[src/rtl/parse_big_field_table_a2_if.sv]
// AXI-stream bundle shared by the field parser's input and output ports.
// The modports are master (drives the stream) and slaver (receives it); slave is an alias of slaver.
interface axi_stream_inf #(
   parameter int unsigned DSIZE = 8
);
   localparam int unsigned KSIZE = (DSIZE + 7) / 8;

   logic             axis_tvalid;
   logic             axis_tready;
   logic [DSIZE-1:0] axis_tdata;
   logic [KSIZE-1:0] axis_tkeep;
   logic             axis_tlast;

   modport master (
      output axis_tvalid,
      output axis_tdata,
      output axis_tkeep,
      output axis_tlast,
      input  axis_tready
   );

   modport slaver (
      input  axis_tvalid,
      input  axis_tdata,
      input  axis_tkeep,
      input  axis_tlast,
      output axis_tready
   );

   modport slave (
      input  axis_tvalid,
      input  axis_tdata,
      input  axis_tkeep,
      input  axis_tlast,
      output axis_tready
   );
endinterface

[src/rtl/parse_big_field_table_a2.sv]
// Big-field parser: captures the first FIELD_LEN beats of each AXI-stream frame into a parallel
// register array and forwards the frame either whole (MODE "PASS") or with the field stripped
// (MODE "STRIP").
// Optional feature: define BIG_FIELD_ERR_CNT_EN to add a saturating 16-bit short-frame counter
// on output err_cnt.
module parse_big_field_table_a2 #(
   parameter int unsigned DSIZE      = 8,
   parameter int unsigned FIELD_LEN  = 128,
   parameter string       MODE       = "PASS",
   parameter string       FIELD_NAME = "Big Field"
) (
   input  logic                            aclk,
   input  logic                            aresetn,
   input  logic                            enable,
   output logic [FIELD_LEN-1:0][DSIZE-1:0] value,
   output logic                            out_valid,
   output logic                            short_err,
`ifdef BIG_FIELD_ERR_CNT_EN
   output logic [15:0]                     err_cnt,
`endif
   axi_stream_inf.slaver                   cm_tb_s,
   axi_stream_inf.master                   cm_tb_m
);

   localparam int unsigned   CW      = $clog2(FIELD_LEN + 1);
   localparam bit            Strip   = (MODE == "STRIP");
   localparam logic [CW-1:0] LastIdx = CW'(FIELD_LEN - 1);
   localparam logic [CW-1:0] FullCnt = CW'(FIELD_LEN);

   // Elaboration-time guard on the field length range.
   if (FIELD_LEN < 1 || FIELD_LEN > 1024) begin : g_bad_field_len
      $error("%s: FIELD_LEN must be 1..1024", FIELD_NAME);
   end

   typedef enum logic [1:0] {
      StIdle,
      StField,
      StBody,
      StBypass
   } state_e;

   state_e                          state_q, state_d;
   logic [CW-1:0]                   cnt_q, cnt_d;
   logic [FIELD_LEN-1:0][DSIZE-1:0] value_q;
   logic                            out_valid_q;
   logic                            short_err_q;

   logic s_ready;
   logic beat;
   logic first_beat;
   logic in_field;
   logic field_beat;
   logic field_done;
   logic short_hit;

   // In IDLE, enable decides whether the arriving first beat already belongs to a field.
   assign in_field   = (state_q == StField) || ((state_q == StIdle) && enable);
   assign beat       = cm_tb_s.axis_tvalid && s_ready;
   assign first_beat = beat && (state_q == StIdle);
   assign field_beat = beat && in_field;
   assign field_done = field_beat && (cnt_q == LastIdx);
   // Frame ended with fewer than FIELD_LEN beats captured.
   assign short_hit  = field_beat && cm_tb_s.axis_tlast && (cnt_q < LastIdx);

   // Stream path: pure passthrough, except STRIP swallows field beats without back-pressure.
   always_comb begin
      cm_tb_m.axis_tdata  = cm_tb_s.axis_tdata;
      cm_tb_m.axis_tkeep  = cm_tb_s.axis_tkeep;
      cm_tb_m.axis_tlast  = cm_tb_s.axis_tlast;
      cm_tb_m.axis_tvalid = cm_tb_s.axis_tvalid;
      s_ready             = cm_tb_m.axis_tready;
      if (Strip && in_field) begin
         cm_tb_m.axis_tvalid = 1'b0;
         s_ready             = 1'b1;
      end
   end

   assign cm_tb_s.axis_tready = s_ready;

   // Next-state and beat-counter logic; the counter saturates at FIELD_LEN.
   always_comb begin
      state_d = state_q;
      cnt_d   = cnt_q;
      if (beat) begin
         if (cm_tb_s.axis_tlast) begin
            state_d = StIdle;
            cnt_d   = '0;
         end else begin
            if (cnt_q != FullCnt) begin
               cnt_d = cnt_q + CW'(1);
            end
            case (state_q)
               StIdle: begin
                  if (!enable) begin
                     state_d = StBypass;
                  end else if (field_done) begin
                     state_d = StBody;
                  end else begin
                     state_d = StField;
                  end
               end
               StField: begin
                  if (field_done) begin
                     state_d = StBody;
                  end
               end
               default: state_d = state_q;
            endcase
         end
      end
   end

   // FSM state and beat counter registers.
   always_ff @(posedge aclk or negedge aresetn) begin
      if (!aresetn) begin
         state_q <= StIdle;
         cnt_q   <= '0;
      end else begin
         state_q <= state_d;
         cnt_q   <= cnt_d;
      end
   end

   // Field capture: beat at counter index i lands in value[i]; nothing is shifted.
   always_ff @(posedge aclk or negedge aresetn) begin
      if (!aresetn) begin
         value_q <= '0;
      end else if (field_beat) begin
         for (int i = 0; i < int'(FIELD_LEN); i++) begin
            if (cnt_q == CW'(i)) begin
               value_q[i] <= cm_tb_s.axis_tdata;
            end
         end
      end
   end

   // Field-valid flag: completion wins over the clear when FIELD_LEN is 1.
   always_ff @(posedge aclk or negedge aresetn) begin
      if (!aresetn) begin
         out_valid_q <= 1'b0;
      end else if (field_done) begin
         out_valid_q <= 1'b1;
      end else if (first_beat && enable) begin
         out_valid_q <= 1'b0;
      end
   end

   // Short-frame error pulse, one cycle after the offending tlast beat.
   always_ff @(posedge aclk or negedge aresetn) begin
      if (!aresetn) begin
         short_err_q <= 1'b0;
      end else begin
         short_err_q <= short_hit;
      end
   end

`ifdef BIG_FIELD_ERR_CNT_EN
   logic [15:0] err_cnt_q;

   // Saturating count of short-frame pulses.
   always_ff @(posedge aclk or negedge aresetn) begin
      if (!aresetn) begin
         err_cnt_q <= '0;
      end else if (short_err_q && (err_cnt_q != 16'hFFFF)) begin
         err_cnt_q <= err_cnt_q + 16'd1;
      end
   end

   assign err_cnt = err_cnt_q;
`endif

   assign value     = value_q;
   assign out_valid = out_valid_q;
   assign short_err = short_err_q;

endmodule

[src/flat_wrapper.sv]
// flat-port wrapper written by rule: the top's interface ports become plain ports
module parse_big_field_table_a2_flat 
#(
   parameter int unsigned DSIZE      = 8,
   parameter int unsigned FIELD_LEN  = 128,
   parameter string       MODE       = "    ",
   parameter string       FIELD_NAME = "         "
)
  (aclk, aresetn, enable, value, out_valid, short_err, cm_tb_s_axis_tvalid, cm_tb_s_axis_tdata, cm_tb_s_axis_tkeep, cm_tb_s_axis_tlast, cm_tb_s_axis_tready, cm_tb_m_axis_tvalid, cm_tb_m_axis_tdata, cm_tb_m_axis_tkeep, cm_tb_m_axis_tlast, cm_tb_m_axis_tready);
  axi_stream_inf #(.DSIZE(DSIZE)) cm_tb_s_i ();
  axi_stream_inf #(.DSIZE(DSIZE)) cm_tb_m_i ();
  input  logic aclk;
  input  logic aresetn;
  input  logic enable;
  output logic [FIELD_LEN-1:0][DSIZE-1:0] value;
  output logic out_valid;
  output logic short_err;
  input wire logic [$bits(cm_tb_s_i.axis_tvalid)-1:0] cm_tb_s_axis_tvalid;
  input wire logic [$bits(cm_tb_s_i.axis_tdata)-1:0] cm_tb_s_axis_tdata;
  input wire logic [$bits(cm_tb_s_i.axis_tkeep)-1:0] cm_tb_s_axis_tkeep;
  input wire logic [$bits(cm_tb_s_i.axis_tlast)-1:0] cm_tb_s_axis_tlast;
  output wire logic [$bits(cm_tb_s_i.axis_tready)-1:0] cm_tb_s_axis_tready;
  output wire logic [$bits(cm_tb_m_i.axis_tvalid)-1:0] cm_tb_m_axis_tvalid;
  output wire logic [$bits(cm_tb_m_i.axis_tdata)-1:0] cm_tb_m_axis_tdata;
  output wire logic [$bits(cm_tb_m_i.axis_tkeep)-1:0] cm_tb_m_axis_tkeep;
  output wire logic [$bits(cm_tb_m_i.axis_tlast)-1:0] cm_tb_m_axis_tlast;
  input wire logic [$bits(cm_tb_m_i.axis_tready)-1:0] cm_tb_m_axis_tready;
  assign cm_tb_s_i.axis_tvalid = cm_tb_s_axis_tvalid;
  assign cm_tb_s_i.axis_tdata = cm_tb_s_axis_tdata;
  assign cm_tb_s_i.axis_tkeep = cm_tb_s_axis_tkeep;
  assign cm_tb_s_i.axis_tlast = cm_tb_s_axis_tlast;
  assign cm_tb_s_axis_tready = cm_tb_s_i.axis_tready;
  assign cm_tb_m_axis_tvalid = cm_tb_m_i.axis_tvalid;
  assign cm_tb_m_axis_tdata = cm_tb_m_i.axis_tdata;
  assign cm_tb_m_axis_tkeep = cm_tb_m_i.axis_tkeep;
  assign cm_tb_m_axis_tlast = cm_tb_m_i.axis_tlast;
  assign cm_tb_m_i.axis_tready = cm_tb_m_axis_tready;
  parse_big_field_table_a2 #(.DSIZE(DSIZE), .FIELD_LEN(FIELD_LEN), .MODE(MODE), .FIELD_NAME(FIELD_NAME)) u_core (.aclk(aclk), .aresetn(aresetn), .enable(enable), .value(value), .out_valid(out_valid), .short_err(short_err), .cm_tb_s(cm_tb_s_i), .cm_tb_m(cm_tb_m_i));
endmodule
[config.mk]
export PLATFORM = ihp-sg13g2
export DESIGN_NAME = parse_big_field_table_a2_flat
export DESIGN_NICKNAME = d
export VERILOG_FILES = /design/src/rtl/parse_big_field_table_a2_if.sv /design/src/rtl/parse_big_field_table_a2.sv /design/src/flat_wrapper.sv
export SDC_FILE = /design/constraint.sdc
export NUM_CORES = 1
export LEC_CHECK = 0
export BUFFER_PORTS_ARGS = -buffer_cell sg13g2_buf_2
export CAP_MARGIN = 20
export CELL_PAD_IN_SITES_DETAIL_PLACEMENT = 1
export CELL_PAD_IN_SITES_GLOBAL_PLACEMENT = 1
export CORE_ASPECT_RATIO = 1.2
export CORE_MARGIN = 22
export CORE_UTILIZATION = 35
export CTS_BUF_LIST = sg13g2_buf_8
export CTS_CLUSTER_DIAMETER = 150
export DETAILED_ROUTE_END_ITERATION = 10
export PLACE_DENSITY_LB_ADDON = 0.25
export SYNTH_ARGS = -nofsm -noshare
export SYNTH_HDL_FRONTEND = slang
export SYNTH_SLANG_ARGS = --single-unit
[constraint.sdc]
create_clock -name aclk -period 1.85 [get_ports aclk]
set_input_delay 0.185 -clock aclk [delete_from_list [all_inputs] [get_ports aclk]]
set_output_delay 0.185 -clock aclk [all_outputs]
set_load 0.005 [all_outputs]
==> impl_results.md, run 1 <==
- Max-slew headroom: around 86%
- Rows: about 130
- Fin crit share: between 90% and 100%
- Ports: between 1000 and 1500
- Final ANT Viol Nets: 0
- 1st-iter DRT viols: 1133
- Worst-margin pin slew: approximately 350 ps
- Crit path DAT: around 2100 ps
- Req. time, crit path: ~2200 ps
- Violated checks: max-fanout violations
- Netlist cell types: 32
- Kind of critical path: flop to flop
- Nets@finish: a little over 4000
- Hold Crit Class: primary input to flop
- Max stage delay on crit path: approximately 250 ps
- CP most frequent cell: buf_1
- Placed Area: approximately 86000 um^2
- GP Congestion: just under 0.7
- Final Max Slew Viols: 0
- Design area: just over 90000 um^2
- Metal3 routed WL: 124 mm
- Crit path max-delay cell type: dfrbpq_1
- WL Metal2: around 110 mm
- Syn Inst Count: about 2600
- Unrepaired setup endpoints after global routing: no
- Startpoint types: flop
- Critical Path End Type: flop
- Switch Pwr: slightly below 8 mW
- PortBufs: 1050
- Antenna diodes: 0
- Global route overflow: 0
- Die Width: around 470 um
- Synthesized area: 75700 um^2
- DPL Wire Length: 192 mm
- Drt pass-1 iters: 4
- Most frequent cells in the layout: buf_2 (1186), dfrbpq_1 (1036), mux2_1 (1024), buf_1 (392), buf_8 (206)
- Clock skew: 15.1 ps
- Gr usage total: approximately 12%
- Clock-pin transition on the worst setup and hold timing paths: roughly 40 ps
- Worst hold slack: about 110 ps
- Clk root buf: buf_8
- Leakage: around 8100 nW
- Core Region: ~210000 um^2
- Detailed-route wire length per cell: around 58 um
- Max Root-Sink Buffers: 4
- Routed WL: approximately 240 mm
- Combinational share of power: under 10%
- Max VDD drop: ~22 mV
- Clock network power share: between 20 and 30%
- Sequential share of power: between 60% and 70%
- Ys Warns: 1
- Chip Height: approximately 550 um
- Ys flop type: dfrbpq_1
- Vias per inst: approximately 6.4
- Clock latency on the worst-skew pair: approximately 500 ps
- CTS tree: done
- Vias: between 20000 and 30000
- Area growth from synthesis to layout: 19.7%
- N_taps: 0
- Largest net degree at the start of global routing: 17
- Die area: about 260000 um^2
- Vias in the first global route: roughly 30000
- Crit Path Max Fanout: 8
- Post-CTS Setup Inserts: 0
- Share of layout cells above drive strength 1: 36.3%
- Syn_nets: 2631
- Hold Vio Cnt, Final: 0
- Final min period: roughly 1700 ps
- Crit. Startpoint: u_core.cnt_q[4]
- FMAX: 0.572 GHz
- First-pass GRT wire length: about 320 mm
- Sw Share: approximately 16%
- Crit-path cells: buf_1 > nand2_1 > buf_1 > nor4_2 > nand2_1 > buf_1 > mux2_1
- Clock sink total: a little over 1000
- Number of max-cap violations: 0
- H-tree depth: 5
- CTS resizes: 0
- CP delay by family, top: simple AND/OR/NAND/NOR gates
- Antenna violations before repair: 0
- Final setup violation count: 0
- Metal4 WL: approximately 2.2 mm
- Initial Util: 35.2%
- Max-fanout violation count: 1
- #FFs+latches synth: around 1000
- Fillers: approximately 13000
- Final TNS setup: 0 ps
- CP bufs+invs: 3
- Remaining DRCs: 0
- Power per cell area: 527 nW/um^2
- Most common cell after layout, fill and taps aside: buf_2
- Post-Syn Area per Cell: 29.0 um^2
- CTS Buf Count: 179
- Hold_sp: cm_tb_s_axis_tdata[0]
- Reg2reg start: u_core.cnt_q[4]
- Status: finished, violations left
- Post-synthesis sequential area ratio: between 60% and 70%
- Internal Pwr Total: 39.9 mW
-- cell usage after synthesis, types with 2 or more instances --
library cell / instances / share of area (%)
buf_1: 139 / 1.3
nand2b_1: 6 / 0.072
nor4_1: 2 / 0.029
buf_8: 37 / 1.2
buf_4: 124 / 2.4
nand2_1: 35 / 0.34
a21oi_1: 6 / 0.072
nand4_1: 3 / 0.043
nand2_2: 40 / 0.57
mux2_1: 1024 / 25
dfrbpq_1: 1036 / 67
a22oi_1: 3 / 0.043
nor4_2: 16 / 0.46
and2_1: 6 / 0.072
inv_1: 7 / 0.050
nor3_1: 3 / 0.036
nor3_2: 14 / 0.30
nand2b_2: 4 / 0.077
or2_1: 4 / 0.048
nor2b_1: 5 / 0.060
nor2_2: 6 / 0.086
buf_2: 16 / 0.19
buf_16: 2 / 0.12
nand3_1: 45 / 0.54
nor2_1: 15 / 0.14
o21ai_1: 12 / 0.14
-- sequential cells by signal (all words and copies together) (netlist names) --
| signal | cells |
|---|---|
| u_core.state_q | 2 |
| u_core.value | 1024 |
| u_core.out_valid | 1 |
| u_core.short_err | 1 |
| u_core.cnt_q | 8 |
-- final timing paths --
check / end / cells after the start / slack (ps)
setup reg to reg: u_core.value[1021] / 7 / 100
max in group asynchronous: u_core.value[506] / 6 / 660
setup / recovery: u_core.value[1021] / 7 / 100
hold / removal: u_core.value[736] / 2 / 110
hold reg to reg: u_core.value[977] / 1 / 320
min in group asynchronous: u_core.value[885] / 2 / 410
-- metrics by stage --
| stage | worst slack, ps | power [mW] | util [%] | instances |
|---|---|---|---|---|
| after floorplan | 629 | 33.1 | - | 2616 |
| after detailed placement | 40.7 | 35.1 | 40.1 | 3919 |
| final | 102 | 47.8 | 42.2 | 4107 |
| after global placement | 29.8 | 35.0 | 40.1 | 3919 |
| after CTS | 83.1 | 47.9 | 42.2 | 4107 |
| after global routing | 13.2 | 49.0 | 42.2 | 4107 |
-- cell type report --
class | count | area (um^2) | share of cell area [%]
clock buffer | 181 | 4270 | 4.71
clock inverter | 1 | 10.9 | 0.0120
inverter | 7 | 38.1 | 0.0420
multi-input combinational | 1255 | 21000 | 23.2
sequential | 1036 | 50800 | 56.0
timing repair buffer | 1627 | 14600 | 16.1
-- routing by layer --
metal	up-vias	part of all wire (%)	global-route usage, %
Metal4	2	0.93	0.228
Metal5	-	0.011	0
Metal1	12900	-	-
Metal2	13400	47	24.5
Metal3	223	52	21.7
-- logic make-up after synthesis --
family          count (synthesis)  share of synthesized area, %
compound gates                 22                         0.275
buf+inv                       325                          5.22
flops                        1036                          67.0
mux                          1024                          24.5
simple gates                  209                          2.97
-- power by group through the flow --
stage	sequential, mW	combinational [mW]	clock (mW)
2_1_floorplan	32.1	0.952	0
3_3_place_gp	32.3	2.77	0
3_5_place_dp	32.3	2.80	0
4_1_cts	32.0	2.82	13.2
5_1_grt	32.0	3.00	14.0
6_report	31.9	2.75	13.1
-- what timing repair did --
item                                    4_1_cts  5_1_grt
hold endpoints to repair                     10        0
hold buffers                                  6        0
endpoints found under the setup margin        0        1
(Power assumes the default switching activity.)
==> inputs of run 2 (changes only) <==
--- a/config.mk
+++ b/config.mk
@@ -5,7 +5,7 @@
 export SDC_FILE = /design/constraint.sdc
 export NUM_CORES = 1
 export LEC_CHECK = 0
-export BUFFER_PORTS_ARGS = -buffer_cell sg13g2_buf_2
+export BUFFER_PORTS_ARGS = -buffer_cell sg13g2_buf_1
 export CAP_MARGIN = 20
 export CELL_PAD_IN_SITES_DETAIL_PLACEMENT = 1
 export CELL_PAD_IN_SITES_GLOBAL_PLACEMENT = 1
==> run 2 against run 1 <==
Against the previous run:
- the flow still finishes with violations (max-fanout violations)
- sequential power barely moved
- final area fell by 1.7%
- total power fell by 0.19%
- worst hold slack got worse by 34 ps
- maximum frequency rose by 3.9%
- wire length fell by 1.2%
- first-iteration DRC count fell by 3.5%
- largest power group unchanged
- non-clock buffer count rose by 7
- largest cell class unchanged
- highest routed layer unchanged
- count of clock-buffer cells in the layout rose by 1
- clock skew rose by 0.56 ps
- via count fell by 1.0%
==> impl_results.md, run 2 (synthesis results as in run 1) <==
- Final TNS setup: 0 ps (unchanged)
- Clock sink total: 1036 (unchanged)
- Clock network power share: 27.5% (about the same)
- Most common cell after layout, fill and taps aside: buf_1
- Design Power: 47.7 mW (-0.19%)
- Antenna violations before repair: 0 (unchanged)
- Final ANT Viol Nets: 0 (unchanged)
- CTS Buf Count: 179 (unchanged)
- Nets@finish: 4128 (+0.17%)
- Hold Crit Class: primary input to flop
- Remaining DRCs: 0 (unchanged)
- Detailed-route wire length per cell: 57.1 um (-1.4%)
- Final setup violation count: 0 (unchanged)
- Setup WS post-layout: 167 ps (+65.0 ps)
- CTS tree: done
- Clock-pin transition on the worst setup and hold timing paths: 30 ps (about the same)
- First-pass GRT wire length: 314 mm (-0.90%)
- GP Congestion: 0.682 (+0.56%)
- Combinational share of power: 5.5% (-0.2 points)
- Die Width: 469 um (unchanged)
- N_taps: 0 (unchanged)
- Max-slew headroom: 81.6% (-4.4 points)
- Max-fanout violation count: 1 (unchanged)
- Violated checks: max-fanout violations
- Clock latency on the worst-skew pair: 490 ps (about the same)
- Initial Util: 35.2% (unchanged)
- Core Region: 215000 um^2 (unchanged)
- Status: finished, violations left
- Area growth from synthesis to layout: 17.6%
- Req. time, crit path: 2210 ps (about the same)
- Worst r2r path cells: 7 (unchanged)
- Most frequent cells in the layout: buf_1 (1414), dfrbpq_1 (1036), mux2_1 (1024), buf_8 (218), buf_2 (156)
- Clock skew: 15.6 ps (+0.561 ps)
- Crit. Startpoint: u_core.cnt_q[2]
- Number of max-cap violations: 0 (unchanged)
- DPL Wire Length: 191 mm (-0.56%)
- 1st-iter DRT viols: 1093 (-3.5%)
- FMAX: 0.594 GHz (+3.9%)
- Vias: 26200 (-1.0%)
- Crit Path Max Fanout: 8 (unchanged)
- Drt pass-1 iters: 4 (unchanged)
- Largest net degree at the start of global routing: 17 (unchanged)
- Post-place setup slack: 56.3 ps (+15.7 ps)
- Routed WL: 235 mm (-1.2%)
- Switch Pwr: 7.90 mW (+0.15%)
- Final Max Slew Viols: 0 (unchanged)
- FF-to-FF End: u_core.value[953]
- Setup crit end: u_core.value[953]
- Sequential share of power: 67.0% (+0.2 points)
- Reg2Reg Setup Slack: 170 ps (+70 ps)
- Reg2reg start: u_core.cnt_q[2]
- Global route overflow: 0 (unchanged)
- Rows: 134 (unchanged)
- Power per cell area: 536 nW/um^2 (+1.6%)
- Kind of critical path: flop to flop
- Unrepaired setup endpoints after global routing: no
- Share of layout cells above drive strength 1: 11.7% (-25 points)
- Startpoint types: flop
- Fin crit share: 91.0% (-3.5 points)
- Vias per inst: 6.37 (-1.2%)
- Gr usage total: 11.4% (-0.10 points)
- Max reg flops: 1024 (unchanged)
- PortBufs: 1050 (unchanged)
- Max VDD drop: 8.48 mV (-61%)
- Ports: 1053 (unchanged)
- Hold Vio Cnt, Final: 0 (unchanged)
- Critical Path End Type: flop
- Final min period: 1680 ps (-65.0 ps)
- Max Root-Sink Buffers: 4 (unchanged)
- H-tree depth: 5 (unchanged)
- Worst-margin pin slew: 461 ps (+111 ps)
- Sw Share: 16.6% (+0.057 points)
- Crit path DAT: 2050 ps (-50 ps)
- Hold_sp: cm_tb_s_axis_tdata[6]
- Die area: 259000 um^2 (unchanged)
- Internal Pwr Total: 39.8 mW (-0.26%)
- Vias in the first global route: 29800 (-0.65%)
- Clk root buf: buf_8
- Antenna diodes: 0 (unchanged)
- Chip Height: 554 um (unchanged)
- Leakage: 8150 nW (+0.43%)
- CTS resizes: 0 (unchanged)
[run 2: cell count changes in the layout (fill, tap and decap cells not counted), sizes merged]
cell,change
buf,+13
dlygate4sd3,-5
[run 2: repair_timing]
item                      in CTS  in global routing
setup buffers                  0                  0
hold buffers                   1                  0
hold endpoints to repair       2                  0
[run 2: power groups by stage]
stage	clock network (mW)	logic, mW	registers (mW)
5_1_grt	14.0	2.88	32.0
2_1_floorplan	0	0.952	32.1
4_1_cts	13.2	2.69	32.0
6_report	13.1	2.62	32.0
3_5_place_dp	0	2.68	32.3
3_3_place_gp	0	2.66	32.3
[run 2: final cells by class]
cell class	count	area, um^2
inverters	7	38.1
multi-input cells	1255	21000
flip-flops and latches	1036	50800
fillers	13400	126000
clock inverters	1	5.44
clock buffers	182	4290
repair buffers	1634	13000
[run 2: worst min path at each step]
stage,end,slack (ps),cells past startpoint
global placement,u_core.value[607],310,1
finish,u_core.value[902],70,3
global route,u_core.value[902],2,3
floorplan,u_core.state_q[1],270,2
CTS,u_core.out_valid,10,4
detailed placement,u_core.value[489],310,1
[run 2: worst max-delay path, cell delays in order (launching register included)]
cell and delay [ps]:
dfrbpq_1 230, buf_1 190, nand2b_1 140, nor2_1 170, buf_1 300, nand3_1 140
buf_1 220, mux2_1 180
[run 2: stage by stage]
stage	std cells	util (%)	hold WS, ps	cell area (um^2)
detailed placement	3931	39.4	308	84800
finish	4115	41.5	72.9	89100
global route	4115	41.5	2.34	89100
floorplan	2616	-	274	75700
global placement	3931	39.4	306	84800
CTS	4115	41.5	11.4	89100
[run 2: routing by layer]
layer	global-route usage (%)	wire length, um	up-vias
Metal5	0	1	-
Metal4	0.174	3240	2
Metal3	21.6	123000	225
Metal2	24.1	108000	13100
Metal1	-	-	12900
==> inputs of run 3 (changes only) <==
==> constraint.sdc (replaced) <==
create_clock -name aclk -period 1.85 [get_ports aclk]
set_input_delay 0.555 -clock aclk [delete_from_list [all_inputs] [get_ports aclk]]
set_output_delay 0.555 -clock aclk [all_outputs]
set_load 0.005 [all_outputs]
==> run 3 against run 2 <==
Against the previous run:
- the flow still finishes with violations (max-fanout violations)
- total power increased by 0.27%
- final cell count increased by 1.2%
- die area unchanged
- count of clock-buffer cells in the layout increased by 1
- via count increased by 1.4%
- global-route usage about the same
- first-iteration DRC count increased by 14%
- final area increased by 2.3%
- wire length about the same
- register-to-register slack about the same
- non-clock buffer count increased by 45
- largest power group unchanged
==> impl_results.md, run 3 (synthesis results as in run 1) <==
- Most common cell after layout, fill and taps aside: buf_1
- Largest net degree at the start of global routing: 17 (unchanged)
- Final Max Slew Viols: 0 (unchanged)
- Chip Height: 554 um (unchanged)
- Antenna diodes: 0 (unchanged)
- Status: finished, violations left
- PortBufs: 1050 (unchanged)
- Kind of critical path: flop to flop
- Max-fanout violation count: 1 (unchanged)
- Max Root-Sink Buffers: 4 (unchanged)
- GP Congestion: 0.682 (about the same)
- Clock latency on the worst-skew pair: 500 ps (about the same)
- Global route overflow: 0 (unchanged)
- Area growth from synthesis to layout: 20.3%
- Hold Crit Class: flop to flop
- Design Power: 47.8 mW (+0.27%)
- Design area: 91100 um^2 (+2.3%)
- Clk root buf: buf_8
- Antenna violations before repair: 1 (+1)
- Final setup violation count: 0 (unchanged)
- Final min period: 1680 ps (-7.50 ps)
- Rows: 134 (unchanged)
- Die area: 259000 um^2 (unchanged)
- First-pass GRT wire length: 314 mm (about the same)
- FMAX: 0.597 GHz (+0.45%)
- Die Width: 469 um (unchanged)
- Number of max-cap violations: 0 (unchanged)
- Post-CTS Hold Buffers: 0 (-1)
- Fin crit share: 90.5% (-0.41 points)
- Startpoint types: flop
- Req. time, crit path: 2220 ps (about the same)
- H-tree depth: 5 (unchanged)
- Power per cell area: 525 nW/um^2 (-2.0%)
- Max reg flops: 1024 (unchanged)
- Crit path DAT: 2040 ps (about the same)
- Ports: 1053 (unchanged)
- Final ANT Viol Nets: 0 (unchanged)
- CTS Buf Count: 180 (+0.56%)
- Final TNS setup: 0 ps (unchanged)
- Worst-margin pin slew: 449 ps (-12.0 ps)
- Clock skew: 22.1 ps (+6.42 ps)
- DP Cell Count: 3977 (+1.2%)
- CTS resizes: 0 (unchanged)
- Initial Util: 35.2% (unchanged)
- Vias in the first global route: 30100 (+0.81%)
- Violated checks: max-fanout violations
- Setup WS post-layout: 175 ps (+7.50 ps)
- Critical Path End Type: flop
- Remaining DRCs: 0 (unchanged)
- Hold Vio Cnt, Final: 0 (unchanged)
- Nets@finish: 4174 (+1.1%)
- Clock-pin transition on the worst setup and hold timing paths: 30 ps (about the same)
- Vias: 26600 (+1.4%)
- Unrepaired setup endpoints after global routing: no
- Vias per inst: 6.39 (+0.25%)
- Placed Area: 86800 um^2 (+2.3%)
- Routed WL: 235 mm (about the same)
- Max-slew headroom: 82.1% (+0.48 points)
- Post-place setup slack: -217 ps (-274 ps)
- 1st-iter DRT viols: 1243 (+14%)
- Crit Path Max Fanout: 8 (unchanged)
- Core Region: 215000 um^2 (unchanged)
- Post-CTS Setup Inserts: 0 (unchanged)
- Drt pass-1 iters: 4 (unchanged)
- Max VDD drop: 5.88 mV (-31%)
- Share of layout cells above drive strength 1: 13.5% (+1.8 points)
- Leakage: 8060 nW (-1.1%)
- Non-filler cells, final: 4164 (+1.2%)
- Detailed-route wire length per cell: 56.4 um (-1.2%)
- Gr usage total: 11.4% (about the same)
- CTS tree: done
- Most frequent cells in the layout: buf_1 (1383), dfrbpq_1 (1036), mux2_1 (1024), buf_8 (304), buf_2 (97)
- Reg2Reg Setup Slack: 170 ps (about the same)
- N_taps: 0 (unchanged)
- Clock sink total: 1036 (unchanged)
- DPL Wire Length: 191 mm (-0.10%)
==> run 3: cell types whose count changed in the layout (fill, tap and decap cells not counted), sizes merged <==
cell         delta
inv             +3
dlygate4sd3     -1
buf            +47
==> run 3: worst max-delay path, cell delays in order (launching register included) <==
cell	delay [ps]
dfrbpq_1	250
nand2b_1	420
nor2_1	330
nand3_1	230
buf_4	170
mux2_1	150
==> run 3: path summary, 6_finish.rpt <==
kind | startpoint | end | depth (start not counted)
worst max-delay path | u_core.cnt_q[5] | u_core.value[134] | 5
worst min-delay path | u_core.value[1006] | u_core.value[1006] | 1
worst max register to register | u_core.cnt_q[5] | u_core.value[134] | 5
worst min register to register | u_core.value[1006] | u_core.value[1006] | 1
max in group asynchronous | aresetn | u_core.value[795] | 6
min in group asynchronous | aresetn | u_core.value[114] | 3
==> run 3: final cells by class <==
class / count / area, um^2
fillers: 13400 / 124000
flip-flops and latches: 1036 / 50800
multi-input cells: 1255 / 21000
repair buffers: 1679 / 14900
clock buffers: 183 / 4320
clock inverters: 4 / 39.9
inverters: 7 / 38.1
==> run 3: metrics by stage <==
| stage | hold slack (ps) | util, % |
|---|---|---|
| after detailed placement | 308 | 40.4 |
| after global placement | 307 | 40.4 |
| after CTS | 318 | 42.4 |
| final | 314 | 42.4 |
| after floorplan | 274 | - |
| after global routing | 320 | 42.4 |
==> run 3: power breakdown <==
group	total [mW]	internal, mW	switching (mW)
Clock	13.2	7.32	5.84
Sequential	32.0	31.5	0.432
Combinational	2.71	1.05	1.66
Total	47.8	39.9	7.93
==> run 3: routing by layer <==
layer / global-route usage [%] / routed length, um / vias up
Metal1: - / - / 13000
Metal2: 23.7 / 107000 / 13300
Metal3: 21.8 / 125000 / 323
Metal4: 0.322 / 3770 / 0
Metal5: 0 / 0 / -
